### src/rtl/core_pkg.sv
// core_pkg: shared rename widths, history-buffer entry and recovery FSM state
package core_pkg;
  localparam int ARCH_IDX_W = 5;
  localparam int PHYS_IDX_W = 6;
  typedef struct packed {
    logic [ARCH_IDX_W-1:0] arch_rd;
    logic [PHYS_IDX_W-1:0] old_phys;
    logic [PHYS_IDX_W-1:0] new_phys;
  } hb_entry_t;
  typedef enum logic [1:0] {IDLE, WALK, DONE} recov_state_t;
endpackage

### src/rtl/rename_recovery_ctrl.sv
// rename_recovery_ctrl: rename history buffer; records renames, frees retired old_phys, walks youngest-first on flush to restore the map (ports: rec_* in, ret_* in/out, flush_req in, walk_* out, busy/count/rec_ready out)
module rename_recovery_ctrl
  import core_pkg::*;
#(
  parameter int HB_DEPTH = 16,
  parameter int LANES = 2
) (
  input  logic                                  clk,
  input  logic                                  reset,
  input  logic [LANES-1:0]                      rec_en,
  input  logic [LANES-1:0][ARCH_IDX_W-1:0]      rec_arch_rd,
  input  logic [LANES-1:0][PHYS_IDX_W-1:0]      rec_old_phys,
  input  logic [LANES-1:0][PHYS_IDX_W-1:0]      rec_new_phys,
  output logic                                  rec_ready,
  input  logic [LANES-1:0]                      ret_en,
  output logic [LANES-1:0][PHYS_IDX_W-1:0]      ret_free_phys,
  input  logic                                  flush_req,
  output logic [LANES-1:0]                      walk_en,
  output logic [LANES-1:0][ARCH_IDX_W-1:0]      walk_arch_rd,
  output logic [LANES-1:0][PHYS_IDX_W-1:0]      walk_restore_phys,
  output logic [LANES-1:0][PHYS_IDX_W-1:0]      walk_free_phys,
  output logic                                  busy,
  output logic [$clog2(HB_DEPTH):0]             count
);
  localparam int PW = $clog2(HB_DEPTH);
  localparam int CW = PW + 1;
  hb_entry_t mem [HB_DEPTH];
  recov_state_t state, state_n;
  logic [PW-1:0] head, tail, head_n, tail_n;
  logic [CW-1:0] count_n, n_ret, n_rec, n_walk, post;
  logic [CW-1:0] rec_off [LANES];
  logic idle;
  assign idle = state == IDLE;
  assign busy = !idle;
  assign rec_ready = count <= CW'(HB_DEPTH - LANES) && idle && !flush_req;
  assign post = count - n_ret;
  assign n_walk = count >= CW'(LANES) ? CW'(LANES) : count;
  // rec_off packs enabled lanes into consecutive slots, keeping lane order
  always_comb begin
    n_ret = '0;
    n_rec = '0;
    for (int i = 0; i < LANES; i++) begin
      rec_off[i] = n_rec;
      n_rec = n_rec + CW'(rec_en[i] & rec_ready);
      n_ret = n_ret + CW'(ret_en[i] & idle);
    end
  end
  // retirement is folded into post, so a same-cycle flush walks only what remains
  always_comb begin
    state_n = state;
    head_n = head + PW'(n_ret);
    tail_n = tail + PW'(n_rec);
    count_n = post + n_rec;
    if (state == IDLE)
      state_n = flush_req ? (post != '0 ? WALK : DONE) : IDLE;
    else if (state == WALK) begin
      tail_n = tail - PW'(n_walk);
      count_n = count - n_walk;
      state_n = count == n_walk ? DONE : WALK;
    end else
      state_n = IDLE;
  end
  always_ff @(posedge clk or posedge reset)
    if (reset) begin
      state <= IDLE;
      head <= '0;
      tail <= '0;
      count <= '0;
    end else begin
      state <= state_n;
      head <= head_n;
      tail <= tail_n;
      count <= count_n;
    end
  always_ff @(posedge clk)
    for (int i = 0; i < LANES; i++)
      if (rec_en[i] && rec_ready)
        mem[tail + PW'(rec_off[i])] <= {rec_arch_rd[i], rec_old_phys[i], rec_new_phys[i]};
  // lane i walks tail-1-i, so the youngest entry is on lane0 and the older one lands last
  always_comb
    for (int i = 0; i < LANES; i++) begin
      ret_free_phys[i] = mem[head + PW'(i)].old_phys;
      walk_en[i] = state == WALK && count > CW'(i);
      walk_arch_rd[i] = mem[tail - PW'(i + 1)].arch_rd;
      walk_restore_phys[i] = mem[tail - PW'(i + 1)].old_phys;
      walk_free_phys[i] = mem[tail - PW'(i + 1)].new_phys;
    end
  a_ret_thermo: assert property (@(posedge clk) disable iff (reset) (ret_en & (ret_en + LANES'(1))) == '0);
  a_ret_busy: assert property (@(posedge clk) disable iff (reset) busy |-> ret_en == '0);
  a_ret_count: assert property (@(posedge clk) disable iff (reset) CW'($countones(ret_en)) <= count);
endmodule

### config.mk
export PLATFORM = ihp-sg13g2
export DESIGN_NAME = rename_recovery_ctrl
export DESIGN_NICKNAME = d
export VERILOG_FILES = /design/src/rtl/core_pkg.sv /design/src/rtl/rename_recovery_ctrl.sv
export SDC_FILE = /design/constraint.sdc
export NUM_CORES = 1
export LEC_CHECK = 0
export BUFFER_PORTS_ARGS = -buffer_cell sg13g2_buf_1
export CORE_MARGIN = 35
export CORE_UTILIZATION = 57
export CTS_CLUSTER_DIAMETER = 80
export CTS_CLUSTER_SIZE = 7
export DETAILED_ROUTE_END_ITERATION = 8
export GPL_ROUTABILITY_DRIVEN = 0
export GPL_TIMING_DRIVEN = 0
export PLACE_DENSITY = 0.79
export SLEW_MARGIN = 40
export SYNTH_ARGS = -nofsm -noshare
export SYNTH_HDL_FRONTEND = slang
export SYNTH_SLANG_ARGS = --single-unit
### constraint.sdc
create_clock -name clk -period 1.7 [get_ports clk]
set_clock_uncertainty 0.1 [all_clocks]
set_input_delay 0.085 -clock clk [delete_from_list [all_inputs] [get_ports clk]]
set_output_delay 0.085 -clock clk [all_outputs]
set_load 0.005 [all_outputs]
### ihp-sg13g2_excerpts/config.mk
# From ihp-sg13g2/config.mk (excerpt)
# A value set with ?= is a default, which the design's own settings replace.
export DONT_USE_CELLS += \
sg13g2_lgcp_1 \
sg13g2_sighold \
sg13g2_slgcp_1 \
sg13g2_dfrbp_2
export CORE_MARGIN ?= 17.5
export PLACE_DENSITY ?= 0.65
export MIN_ROUTING_LAYER    ?= Metal2
export MAX_ROUTING_LAYER    ?= Metal5
### ihp-sg13g2_excerpts/tech.lef
# From ihp-sg13g2/lef/sg13g2_tech.lef (excerpt)
LAYER Metal1
  TYPE ROUTING ;
  DIRECTION HORIZONTAL ;
  PITCH 0.42 ;
  WIDTH 0.16 ;
END Metal1
LAYER Metal2
  TYPE ROUTING ;
  DIRECTION VERTICAL ;
  PITCH 0.48 ;
  WIDTH 0.20 ;
END Metal2
LAYER Metal3
  TYPE ROUTING ;
  DIRECTION HORIZONTAL ;
  PITCH 0.42 ;
  WIDTH 0.20 ;
END Metal3
LAYER Metal4
  TYPE ROUTING ;
  DIRECTION VERTICAL ;
  PITCH 0.48 ;
  WIDTH 0.20 ;
END Metal4
LAYER Metal5
  TYPE ROUTING ;
  DIRECTION HORIZONTAL ;
  PITCH 0.42 ;
  WIDTH 0.20 ;
END Metal5
# From ihp-sg13g2/lef/sg13g2_stdcell.lef (excerpt)
SITE CoreSite
  CLASS CORE ;
  SIZE 0.48 BY 3.78 ;
END CoreSite
### ihp-sg13g2_excerpts/setRC.tcl
# From ihp-sg13g2/setRC.tcl (excerpt)
# Resistance in kohm and capacitance in pF, per um of wire. Final timing uses extracted values instead.
set_layer_rc -layer Metal2 -resistance 2.53519E-03 -capacitance 1.69121E-04
set_layer_rc -layer Metal3 -resistance 1.54329E-03 -capacitance 1.82832E-04
set_layer_rc -layer Metal4 -resistance 6.31424E-04 -capacitance 1.66454E-04
set_layer_rc -layer Metal5 -resistance 6.84051E-04 -capacitance 8.57431E-05
set_wire_rc -signal -resistance 2.07259E-03 -capacitance 1.73072E-04
set_wire_rc -clock -resistance 2.48603E-03 -capacitance 1.44812E-04
### ihp-sg13g2_excerpts/cells.lib
/* An excerpt, not the whole library; the values are those that the flow read. It holds, for a
   selection of cell families, the type with the most instances after synthesis of run 1. Some cells
   of the worst setup path after synthesis of run 1 are included. Some of that path's arcs have
   their delay table, in full. Where several tables fit an arc's edges, the slowest sets its delay;
   tables that set no delay on this path are left out. Everything else is left out. */
/* ihp-sg13g2/lib/sg13g2_stdcell_typ_1p20V_25C.lib */
library (sg13g2_stdcell_typ_1p20V_25C) {
  delay_model : table_lookup;
  capacitive_load_unit (1,pf);
  leakage_power_unit : "1pW";
  time_unit : "1ns";
  voltage_unit : "1V";
  nom_temperature : 25;
  nom_voltage : 1.2;
  operating_conditions (sg13g2_stdcell_typ_1p20V_25C) {
    process : 1;
    temperature : 25;
    voltage : 1.2;
  }
  lu_table_template (TIMING_DELAY_7x7ds1) {
    variable_1 : input_net_transition;
    variable_2 : total_output_net_capacitance;
  }
  cell (sg13g2_a22oi_1) {
    area : 10.8486;
    cell_leakage_power : 138.865;
    pin (Y) {
      direction : "output";
      function : "!((A1*A2)+(B1*B2))";
    }
    pin (A1) {
      direction : "input";
      capacitance : 0.00310361;
    }
    pin (A2) {
      direction : "input";
      capacitance : 0.00309569;
    }
    pin (B1) {
      direction : "input";
      capacitance : 0.00303787;
    }
    pin (B2) {
      direction : "input";
      capacitance : 0.00301539;
    }
  }
  cell (sg13g2_dfrbpq_1) {
    area : 48.9888;
    cell_leakage_power : 510.516;
    pin (Q) {
      direction : "output";
      function : "IQ";
    }
    pin (CLK) {
      direction : "input";
      capacitance : 0.00276968;
    }
    pin (D) {
      direction : "input";
      capacitance : 0.00141962;
    }
    pin (RESET_B) {
      direction : "input";
      capacitance : 0.00508666;
    }
    ff (IQ,IQN) {
      clear : "RESET_B'";
      clocked_on : "CLK";
      next_state : "D";
    }
  }
  cell (sg13g2_mux2_2) {
    area : 19.9584;
    pin (X) {
      direction : "output";
      function : "(!S*A0)+(S*A1)";
      timing () {
        related_pin : "S";
        timing_sense : negative_unate;
        timing_type : combinational;
        when : "(A0 * !A1)";
        cell_rise (TIMING_DELAY_7x7ds1) {
          index_1 ("0.0186, 0.0966, 0.174, 0.3294, 0.6408, 1.263, 2.5074");
          index_2 ("0.001, 0.0468, 0.078, 0.1296, 0.216, 0.36, 0.6");
          values ( \
            "0.127595, 0.205286, 0.249364, 0.321305, 0.441252, 0.640498, 0.972664", \
            "0.161034, 0.238787, 0.282912, 0.354887, 0.474792, 0.674852, 1.00671", \
            "0.181965, 0.259622, 0.303755, 0.375725, 0.495725, 0.69525, 1.02751", \
            "0.21151, 0.289257, 0.333334, 0.405353, 0.525239, 0.724668, 1.0569", \
            "0.252583, 0.330581, 0.37461, 0.446701, 0.566777, 0.766128, 1.09824", \
            "0.30482, 0.38338, 0.427428, 0.499515, 0.619597, 0.819121, 1.15126", \
            "0.370328, 0.450551, 0.494739, 0.566805, 0.686746, 0.886563, 1.21884" \
          );
        }
      }
    }
    pin (A0) {
      direction : "input";
      capacitance : 0.00277208;
    }
    pin (A1) {
      direction : "input";
      capacitance : 0.00287527;
    }
    pin (S) {
      direction : "input";
      capacitance : 0.00504218;
    }
  }
  cell (sg13g2_nand2_1) {
    area : 7.2576;
    cell_leakage_power : 81.2456;
    pin (Y) {
      direction : "output";
      function : "!(A*B)";
    }
    pin (A) {
      direction : "input";
      capacitance : 0.00288593;
    }
    pin (B) {
      direction : "input";
      capacitance : 0.00297812;
    }
  }
  cell (sg13g2_nor2_2) {
    area : 10.8864;
    pin (Y) {
      direction : "output";
      function : "!(A+B)";
      timing () {
        related_pin : "B";
        timing_sense : negative_unate;
        timing_type : combinational;
        cell_fall (TIMING_DELAY_7x7ds1) {
          index_1 ("0.0186, 0.0966, 0.174, 0.3294, 0.6408, 1.263, 2.5074");
          index_2 ("0.001, 0.0234, 0.039, 0.0648, 0.108, 0.18, 0.3");
          values ( \
            "0.0197571, 0.0476104, 0.0650549, 0.0937577, 0.141823, 0.221673, 0.354802", \
            "0.0386333, 0.0870498, 0.10944, 0.141944, 0.191559, 0.271936, 0.405015", \
            "0.0485818, 0.112864, 0.141504, 0.180362, 0.23623, 0.320312, 0.454285", \
            "0.060578, 0.150354, 0.188545, 0.239802, 0.308881, 0.40617, 0.549165", \
            "0.0757694, 0.202549, 0.257308, 0.327136, 0.420615, 0.5438, 0.714947", \
            "0.0931214, 0.270547, 0.349765, 0.451501, 0.580804, 0.751288, 0.973879", \
            "0.108972, 0.352664, 0.46555, 0.612956, 0.803258, 1.04346, 1.35258" \
          );
        }
      }
    }
    pin (A) {
      direction : "input";
      capacitance : 0.00580332;
    }
    pin (B) {
      direction : "input";
      capacitance : 0.00560432;
    }
  }
  cell (sg13g2_o21ai_1) {
    area : 9.072;
    cell_leakage_power : 126.64;
    pin (Y) {
      direction : "output";
      function : "!((A1+A2)*B1)";
    }
    pin (A1) {
      direction : "input";
      capacitance : 0.00337155;
    }
    pin (A2) {
      direction : "input";
      capacitance : 0.0033406;
    }
    pin (B1) {
      direction : "input";
      capacitance : 0.00320963;
    }
  }
}
Word level (Yosys, flattened, before mapping)

Memories as Yosys holds them, arrays and structs flattened.
Cells that the tools add are included.

RAM bits: 272
Memories: 1
Bits of input ports: 41
Latch bits: 0
Memory bits (read-only): 0
Flip-flop bits (word level): 15
Output and inout bits: 55
Logic and storage cells: 51

Muxes and demuxes: 14
Divide/modulo/power cells: 0
Equal/unequal tests: 2
$mul: 0
$lt $le $gt $ge: 4
Bitwise operators: 4
$add $sub $neg: 12
Shifts and indexed selects: 0
Reduce and logical (&&, ||, !) cells: 10

Memories:

| memory | words | bits a word | read ports | clocked after Yosys merged registers in | wr ports | RTL line                   | text |
|---|---|---|---|---|---|---|---|
| mem    | 16    | 17          | 4          | 0                                       | 2        | rename_recovery_ctrl.sv:27 | `hb_entry_t mem [HB_DEPTH];` |

Operators with widths:

| operator                                                                          | number |
|---|---|
| 5-bit 2-to-1 mux                                                                  | 3 |
| 5-bit by 1-bit greater-than comparator with 1-bit output (second input constant)  | 2 |
| 2-bit 2-to-1 mux                                                                  | 5 |
| 5-bit subtractor                                                                  | 2 |
| 4-bit by 2-bit adder with 4-bit output                                            | 2 |
| 4-bit 2-to-1 mux                                                                  | 2 |
| 1-bit logical AND                                                                 | 6 |
| 5-bit by 2-bit adder with 5-bit output                                            | 1 |
| 5-bit == test                                                                     | 1 |
| 5-bit by 2-bit >= comparator with 1-bit output (second input constant)            | 1 |
| 5-bit by 4-bit less-or-equal comparator with 1-bit output (second input constant) | 1 |
| 5-bit nonzero test                                                                | 1 |
| 1-bit by 1-bit adder with 2-bit output                                            | 2 |
| 4-bit by 1-bit adder with 4-bit output                                            | 1 |
| 4-bit by 1-bit adder with 4-bit output (second input constant)                    | 1 |
| 1-bit AND                                                                         | 4 |
| 1-bit 2-to-1 mux                                                                  | 4 |
| 4-bit by 1-bit subtractor with 4-bit output (second input constant)               | 1 |
| 4-bit by 2-bit subtractor with 4-bit output (second input constant)               | 1 |
| 4-bit subtractor                                                                  | 1 |
| 2-bit by 1-bit == test with 1-bit output (second input constant)                  | 1 |
| 1-bit zero test                                                                   | 2 |
| 2-bit zero test                                                                   | 1 |

Logic depth before layout (Yosys ltp)

Gate-level depths: netlist of run 1.

Word-level depth: 8
Mapped depth: 14
Depth with buffers taken out: 7

Worst setup path after synthesis of run 1

Ideal clock, no wire load.

Path type: register to register
Start: register state[1]
End: memory mem[4][11] (netlist bit)
Stages on the path, launching flop included: 12
Required time: 1.474 ns
Setup slack: 0.109 ns
Setup time: 0.126 ns
Clock period less this slack: 1.591 ns
Arrival time: 1.365 ns
Cells stage by stage: dfrbpq_1 -> buf_8 -> nor4_2 -> nand4_1 -> buf_4 -> mux2_2 -> nor2_2 -> buf_8 -> or2_2 -> buf_8 -> buf_16 -> o21ai_1

RTL lines:

| element                | RTL line                   | text |
|---|---|---|
| from (decl)            | rename_recovery_ctrl.sv:28 | `recov_state_t state, state_n;` |
| from (signal assigned) | rename_recovery_ctrl.sv:70 | `state <= state_n;` |
| to (decl)              | rename_recovery_ctrl.sv:27 |  |

Cells and area after synthesis of run 1, for the excerpt's cell types

Instances and area:

| cell             | number | area of all instances (um2) |
|---|---|---|
| o21ai_1          | 299    | 2,712.5 |
| a22oi_1          | 291    | 3,156.9 |
| dfrbpq_1         | 287    | 14,059.8 |
| nand2_1          | 247    | 1,792.6 |
| nor2_2           | 10     | 108.9 |
| mux2_2           | 2      | 39.9 |
| other types (34) | 1,085  | 14,165.0 |
| total            | 2,221  | 36,035.7 |

Slew, load and delay along the worst setup path after synthesis of run 1

Ideal clock, no wire load.

Path type: register to register
Clock arrival at the launching flip-flop: 0.0000 ns

Arcs:

| cell     | timing arc | edge in and out | slew at the input (ns) | fanout | output load (pF) | arc delay (ns) | output arrival (ns) |
|---|---|---|---|---|---|---|---|
| dfrbpq_1 | CLK -> Q   | rise -> fall    | 0.0000                 | 1      | 0.0084           | 0.1635         | 0.1635 |
| buf_8    | A -> X     | fall -> fall    | 0.0358                 | 5      | 0.0171           | 0.0769         | 0.2404 |
| nor4_2   | A -> Y     | fall -> rise    | 0.0226                 | 5      | 0.0182           | 0.2155         | 0.4559 |
| nand4_1  | B -> Y     | rise -> fall    | 0.2114                 | 1      | 0.0036           | 0.1450         | 0.6009 |
| buf_4    | A -> X     | fall -> fall    | 0.1004                 | 5      | 0.0213           | 0.1154         | 0.7163 |
| mux2_2   | S -> X     | fall -> rise    | 0.0337                 | 4      | 0.0202           | 0.1667         | 0.8830 |
| nor2_2   | B -> Y     | rise -> fall    | 0.0616                 | 1      | 0.0084           | 0.0431         | 0.9262 |
| buf_8    | A -> X     | fall -> fall    | 0.0307                 | 9      | 0.0273           | 0.0781         | 1.0043 |
| or2_2    | A -> X     | fall -> fall    | 0.0262                 | 1      | 0.0084           | 0.1363         | 1.1405 |
| buf_8    | A -> X     | fall -> fall    | 0.0414                 | 8      | 0.0388           | 0.0873         | 1.2278 |
| buf_16   | A -> X     | fall -> fall    | 0.0307                 | 10     | 0.0315           | 0.0743         | 1.3021 |
| o21ai_1  | A2 -> Y    | fall -> rise    | 0.0223                 | 1      | 0.0014           | 0.0628         | 1.3649 |

Arrival time: 1.3649 ns
Required time: 1.4736 ns
Setup slack: 0.1087 ns

==> out/results.tsv, run 1 <==
metric	value	unit
IO Pins	96	
CTS tree	built	
initial antenna violation count	0	
sequential fraction of the synthesis area	39.0	%
fraction of layout cells with a size suffix above 1	25.1	%
WP data required	1.51	ns
Final Hold Vio Count	0	
leading cell types by total area after synthesis	dfrbpq_1, mux4_1, a22oi_1	
global-route wire length before repair	224000	um
antenna cell count	0	
Metal4 WL	58600	um
Port-buffer cells	59	
DR WL/cell	66.3	um
outcome	complete, but fails checks	
die span in y	321	um
Metal3 WL	71400	um
Site Rows	65	
CTS root buf	buf_8	
Worst IR Drop VDD	21.5	mV
Layout Area Growth over Synthesis	53.4	%
Net count, final	3211	
Metal2 WL	63500	um
share of the synthesized area in the top cell type	39.0	%
P_leak	1250	nW
Slew @ Worst Pin	0.364	ns
Core Util, Final	89.6	%
Synth Instances	2221	
number of global-route vias before repair	23200	
placed cell areas	0.0399	mm^2
RSZ-0062 raised after global routing	true	
post-DR vias/cell	9.66	
Rel. slew slack	85.5	%
Startpoint Class	flop	
Total GRT Usage	20.2	%
TritonCTS Buffers	52	
synth unique cells	40	
Starting DRT DRC Count	7155	
well tap count	0	
ANT nets after route	0	
largest net degree at the start of global routing	9	
Max Fclk	414	MHz
Clock Sinks	287	
Fillers	1088	
flops & latches, synth	287	
clock tree buffer depth	3	
Worst Setup Path Type	flop to output port	
synthesized area per cell	16.2	um^2
post-synth top area cell	dfrbpq_1	
DRC	22	
Yosys Warn Count	1	
Synth Flop Type	dfrbpq_1	
final WL	211000	um
routed via count	30700	
Skew-Pair Late Insertion Delay	0.37	ns
Hold WC Path Type	primary input to flop	
max-capacitance violation count	0	
Synth Cell Area	0.0360	mm^2
Overflow after GRT	0	
crit end category	output port	
core area	0.0617	mm^2
Worst EP arrival	2.23	ns
fin worst setup slack	-0.714	ns
HPWL Detailed	109000	um
die footprint	0.103	mm^2
CP max FO	8	
final worst path period share	142	%
Final Cell Area	0.0553	mm^2
max-slew violation count	0	
failing checks	design-rule violations, negative setup slack	
min Tclk post-route	2.41	ns
Worst-path clk slew	0.03	ns
max-fanout violation count	0	
die width	321	um
initial core utilization	58.4	%
H-tree depth	3	
Setup violations, final	322	
P per Cell Area	1030	mW/mm^2
1st-pass router iterations	9	
-- critical path, stage by stage, from the launching register on --
cell,delay (ns)
dfrbpq_2,0.20
buf_8,0.09
buf_16,0.08
buf_16,0.07
buf_1,0.11
buf_4,0.10
nand3b_1,0.23
buf_4,0.16
buf_8,0.10
nor2_1,0.12
a221oi_1,0.08
o21ai_1,0.11
and3_1,0.20
a21oi_2,0.05
buf_2,0.10
-- metrics by stage --
step                      power (mW)  std cells  worst slack [ns]  TNS [ns]  hold slack, ns
final                           56.7       3177            -0.714   -130.45          0.0624
after global routing            56.2       3177            -0.733   -136.72          0.0300
after floorplan                 26.9       2492             0.109         0           0.146
after global placement          33.3       2551            -0.519    -40.42           0.172
after detailed placement        34.9       2757             -1.60   -243.97           0.182
after CTS                       48.3       2938            -0.361    -53.01         0.00358
-- registers in the layout (all words and copies together), names as in the netlist --
name / count
head: 4
count: 5
mem: 272
tail: 4
state: 2
-- worst paths after layout --
path | cells past startpoint | from | slack, ns | end
min reg2reg | 2 | mem[15][15] | 0.21 | mem[15][15]
max | 14 | tail[0] | -0.71 | walk_arch_rd[8]
max reg2reg | 13 | state[0] | -0.60 | mem[1][6]
max in group asynchronous | 4 | reset | 1.03 | tail[3]
min in group asynchronous | 3 | reset | 0.11 | head[0]
min | 3 | rec_new_phys[8] | 0.06 | mem[6][2]
-- final cells by class --
| class | count | area, um^2 | share of cell area [%] |
|---|---|---|---|
| sequential | 287 | 14100 | 25.5 |
| multi-input combinational | 1392 | 17800 | 32.1 |
| inverter | 199 | 1100 | 1.99 |
| timing repair buffer | 654 | 12300 | 22.2 |
| buffer | 312 | 5600 | 10.1 |
| tie | 272 | 1970 | 3.57 |
| clock buffer | 61 | 2510 | 4.53 |
-- metal layers --
| metal | GRT usage (%) | share of wire, % | vias up |
|---|---|---|---|
| Metal1 | - | - | 9934 |
| Metal2 | 40.9 | 30 | 13100 |
| Metal3 | 28.2 | 34 | 5397 |
| Metal4 | 12.1 | 28 | 2212 |
| Metal5 | 2.02 | 8.1 | - |
-- cells in the mapped netlist, types with 10 or more instances --
library cell,n
o21ai_1,299
a22oi_1,291
dfrbpq_1,287
nand2_1,247
inv_1,198
buf_1,168
mux4_1,127
buf_2,93
nor2_1,68
a221oi_1,61
a21oi_1,56
buf_4,46
nand2b_1,39
mux2_1,33
buf_8,30
nand3_1,30
and2_1,18
or2_1,17
a21o_1,13
nor2b_1,13
xnor2_1,13
nor3_1,12
nor2_2,10
nor4_1,10
-- repair_timing --
item / in CTS / in global routing
hold endpoints to repair: 152 / 0
pin swaps: 61 / 215
setup endpoints to repair: 327 / 325
hold buffers: 34 / 0
resized for setup: 791 / 458
setup buffers: 99 / 261
-- logic make-up (layout without fill, tap and decap cells) --
family	count (synthesis)	in the layout	share of synthesized area, %
compound gates	722	722	20.7
other cells	1	272	0.0201
flops	287	287	39.0
buf+inv	541	1226	13.2
mux	162	162	15.2
simple gates	491	491	11.2
xor+xnor	17	17	0.685
-- layout by cell type (no fill, tap or decap), drive strengths merged, types with 4 or more instances in the layout --
cell	n
a22oi	291
buf	993
and2	18
a21oi	58
nor2	78
a221oi	61
mux2	35
xnor2	13
nand3	30
mux4	127
tiehi	272
a21o	13
dlygate4sd3	34
inv	199
nand2b	39
nor3	14
or2	20
nand2	250
o21ai	299
xor2	4
nand4	7
nor2b	13
nor4	12
dfrbpq	287
-- power by group --
part           switching (mW)  total, mW  internal (mW)
clock                    2.72       7.40           4.67
sequential               2.21       15.5           13.3
combinational            17.8       33.8           16.1
total                    22.7       56.7           34.0
Power figures use the tool's default switching activity.
==> inputs of run 2 (changes only) <==
CORE_UTILIZATION = 39   (was 57)
GPL_ROUTABILITY_DRIVEN = 1   (was 0)
PLACE_DENSITY = default   (was 0.79)
==> run 2 against run 1 <==
  * The run ends with negative setup slack unresolved
  * Sequential share of layout area fell by 0.40 points
  * Count of clock-buffer cells in the layout fell by 1
  * First-iteration DRC count fell by 42%
  * Largest power group unchanged
==> out/results.tsv, run 2 (synthesis gave the netlist of run 1 again) <==
metric	value	unit
outcome	complete, but fails checks	
failing checks	negative setup slack	
Setup violations, final	309	
die span in y	374	um
most common cell after layout, fill and taps aside	buf_1	
Overflow after GRT	0	
WP data required	1.51	ns
HPWL Detailed	117000	um
DR WL/cell	57.6	um
min Tclk post-route	2.16	ns
Worst Setup Path Type	flop to output port	
non-filler cells, final	3151	
CP max FO	8	
Starting DRT DRC Count	4147	
max-capacitance violation count	0	
initial core utilization	39.7	%
1st-pass router iterations	7	
RSZ-0062 raised after global routing	true	
Worst EP arrival	1.97	ns
fin worst setup slack	-0.457	ns
Metal3 WL	67900	um
IO Pins	96	
crit end category	output port	
Sequential cell area	0.0141	mm^2
Worst-path clk slew	0.02	ns
P_leak	2890	nW
largest net degree at the start of global routing	9	
core area	0.0907	mm^2
Max Fclk	464	MHz
P per Cell Area	990	mW/mm^2
CTS tree	built	
FF-to-FF End	mem[2][12]	
Port-buffer cells	59	
Skew-Pair Late Insertion Delay	0.29	ns
Final Hold Vio Count	0	
die width	374	um
multi-input logic area	0.0179	mm^2
Reg-to-Reg Start	count[4]	
post-DR vias/cell	8.21	
initial antenna violation count	0	
Site Rows	79	
global-route wire length before repair	222000	um
fraction of layout cells with a size suffix above 1	26.3	%
Startpoint Class	flop	
Metal4 WL	41000	um
ANT nets after route	0	
Critical Path Start	tail[0]	
DRC	0	
Cells on Worst Hold Path	3	
routability cong.	0.562	
routed via count	25900	
Metal2 WL	65100	um
Worst IR Drop VDD	17.0	mV
die footprint	0.140	mm^2
CTS root buf	buf_16	
final worst path period share	127	%
clock tree buffer depth	3	
Layout Area Growth over Synthesis	55.8	%
max-slew violation count	0	
Clock Sinks	287	
Total GRT Usage	15.1	%
slowest CP cell	a221oi_1	
worst reg2reg path depth	15	
max-fanout violation count	0	
Net count, final	3182	
Slew @ Worst Pin	0.470	ns
Inst Count DP	2757	
H-tree depth	3	
number of global-route vias before repair	22100	
Hold WC Path Type	primary input to flop	
Setup crit end	walk_free_phys[10]	
most frequent cells in the layout	buf_1, o21ai_1, a22oi_1	
worst reg2reg setup slack	-0.44	ns
CP Cell Sequence	buf_8 -> buf_1 -> inv_1 -> buf_4 -> buf_8 -> a21oi_1 -> o21ai_1 -> a221oi_1 -> o21ai_1 -> o21ai_1 -> buf_2	
final WL	182000	um
Worst path max stage delay	0.23	ns
Rel. slew slack	81.3	%
crit-path most repeated cell	o21ai_1	
Largest register FFs	272	
well tap count	0	
setup TNS	-88.16	ns
antenna cell count	0	
TritonCTS Buffers	52	
Fillers	4059	
-- run 2: report_power, final --
| group | internal, mW | total (mW) | switching [mW] |
|---|---|---|---|
| combinational | 17.1 | 32.9 | 15.8 |
| clock | 5.01 | 7.66 | 2.65 |
| sequential | 13.3 | 15.0 | 1.72 |
-- run 2: worst min-delay path by stage --
stage / end / startpoint
2_1_floorplan: count[0] / count[0]
3_3_place_gp: mem[3][12] / mem[3][12]
3_5_place_dp: mem[9][1] / mem[9][1]
4_1_cts: mem[6][7] / rec_old_phys[7]
5_1_grt: mem[5][7] / rec_old_phys[7]
6_report: mem[6][1] / rec_new_phys[1]
-- run 2: final cells by class --
type	count	area share, %
clock buffer	60	4.73
sequential	287	25.1
timing repair buffer	636	22.4
clock inverter	4	0.0420
inverter	199	1.97
multi-input combinational	1392	31.9
buffer	301	10.4
tie	272	3.52
-- run 2: repair_timing --
item | 4_1_cts | 5_1_grt
gates cloned | 0 | 0
setup buffers | 197 | 170
pin swaps | 113 | 143
endpoints found under the setup margin | 326 | 315
hold endpoints to repair | 63 | 0
hold buffers | 24 | 0
resized for setup | 941 | 411
-- run 2: through the flow --
stage	util, %	cell area, um^2	worst slack, ns	total power [mW]	hold slack [ns]
3_5_place_dp	44.0	39900	-1.74	35.6	0.186
3_3_place_gp	42.4	38400	-0.569	34.1	0.171
4_1_cts	57.0	51700	-0.382	50.5	0.000510
5_1_grt	61.9	56200	-0.533	56.5	0.0205
6_report	61.9	56200	-0.457	55.6	0.0443
2_1_floorplan	-	38000	0.109	26.9	0.146
-- run 2: layer usage --
| layer | GRT usage (%) | vias to the layer above | part of all wire [%] |
|---|---|---|---|
| Metal5 | 1.25 | - | 4.2 |
| Metal4 | 6.66 | 731 | 23 |
| Metal3 | 22.2 | 3411 | 37 |
| Metal2 | 31.7 | 11800 | 36 |
| Metal1 | - | 9891 | - |
-- run 2: worst max-delay path: cells and delay by family, from the launching register on --
kind	cells	cell delay, ns
DFF	1	0.20
buffers and inverters	6	0.73
AOI/OAI and AO/OA	5	0.74
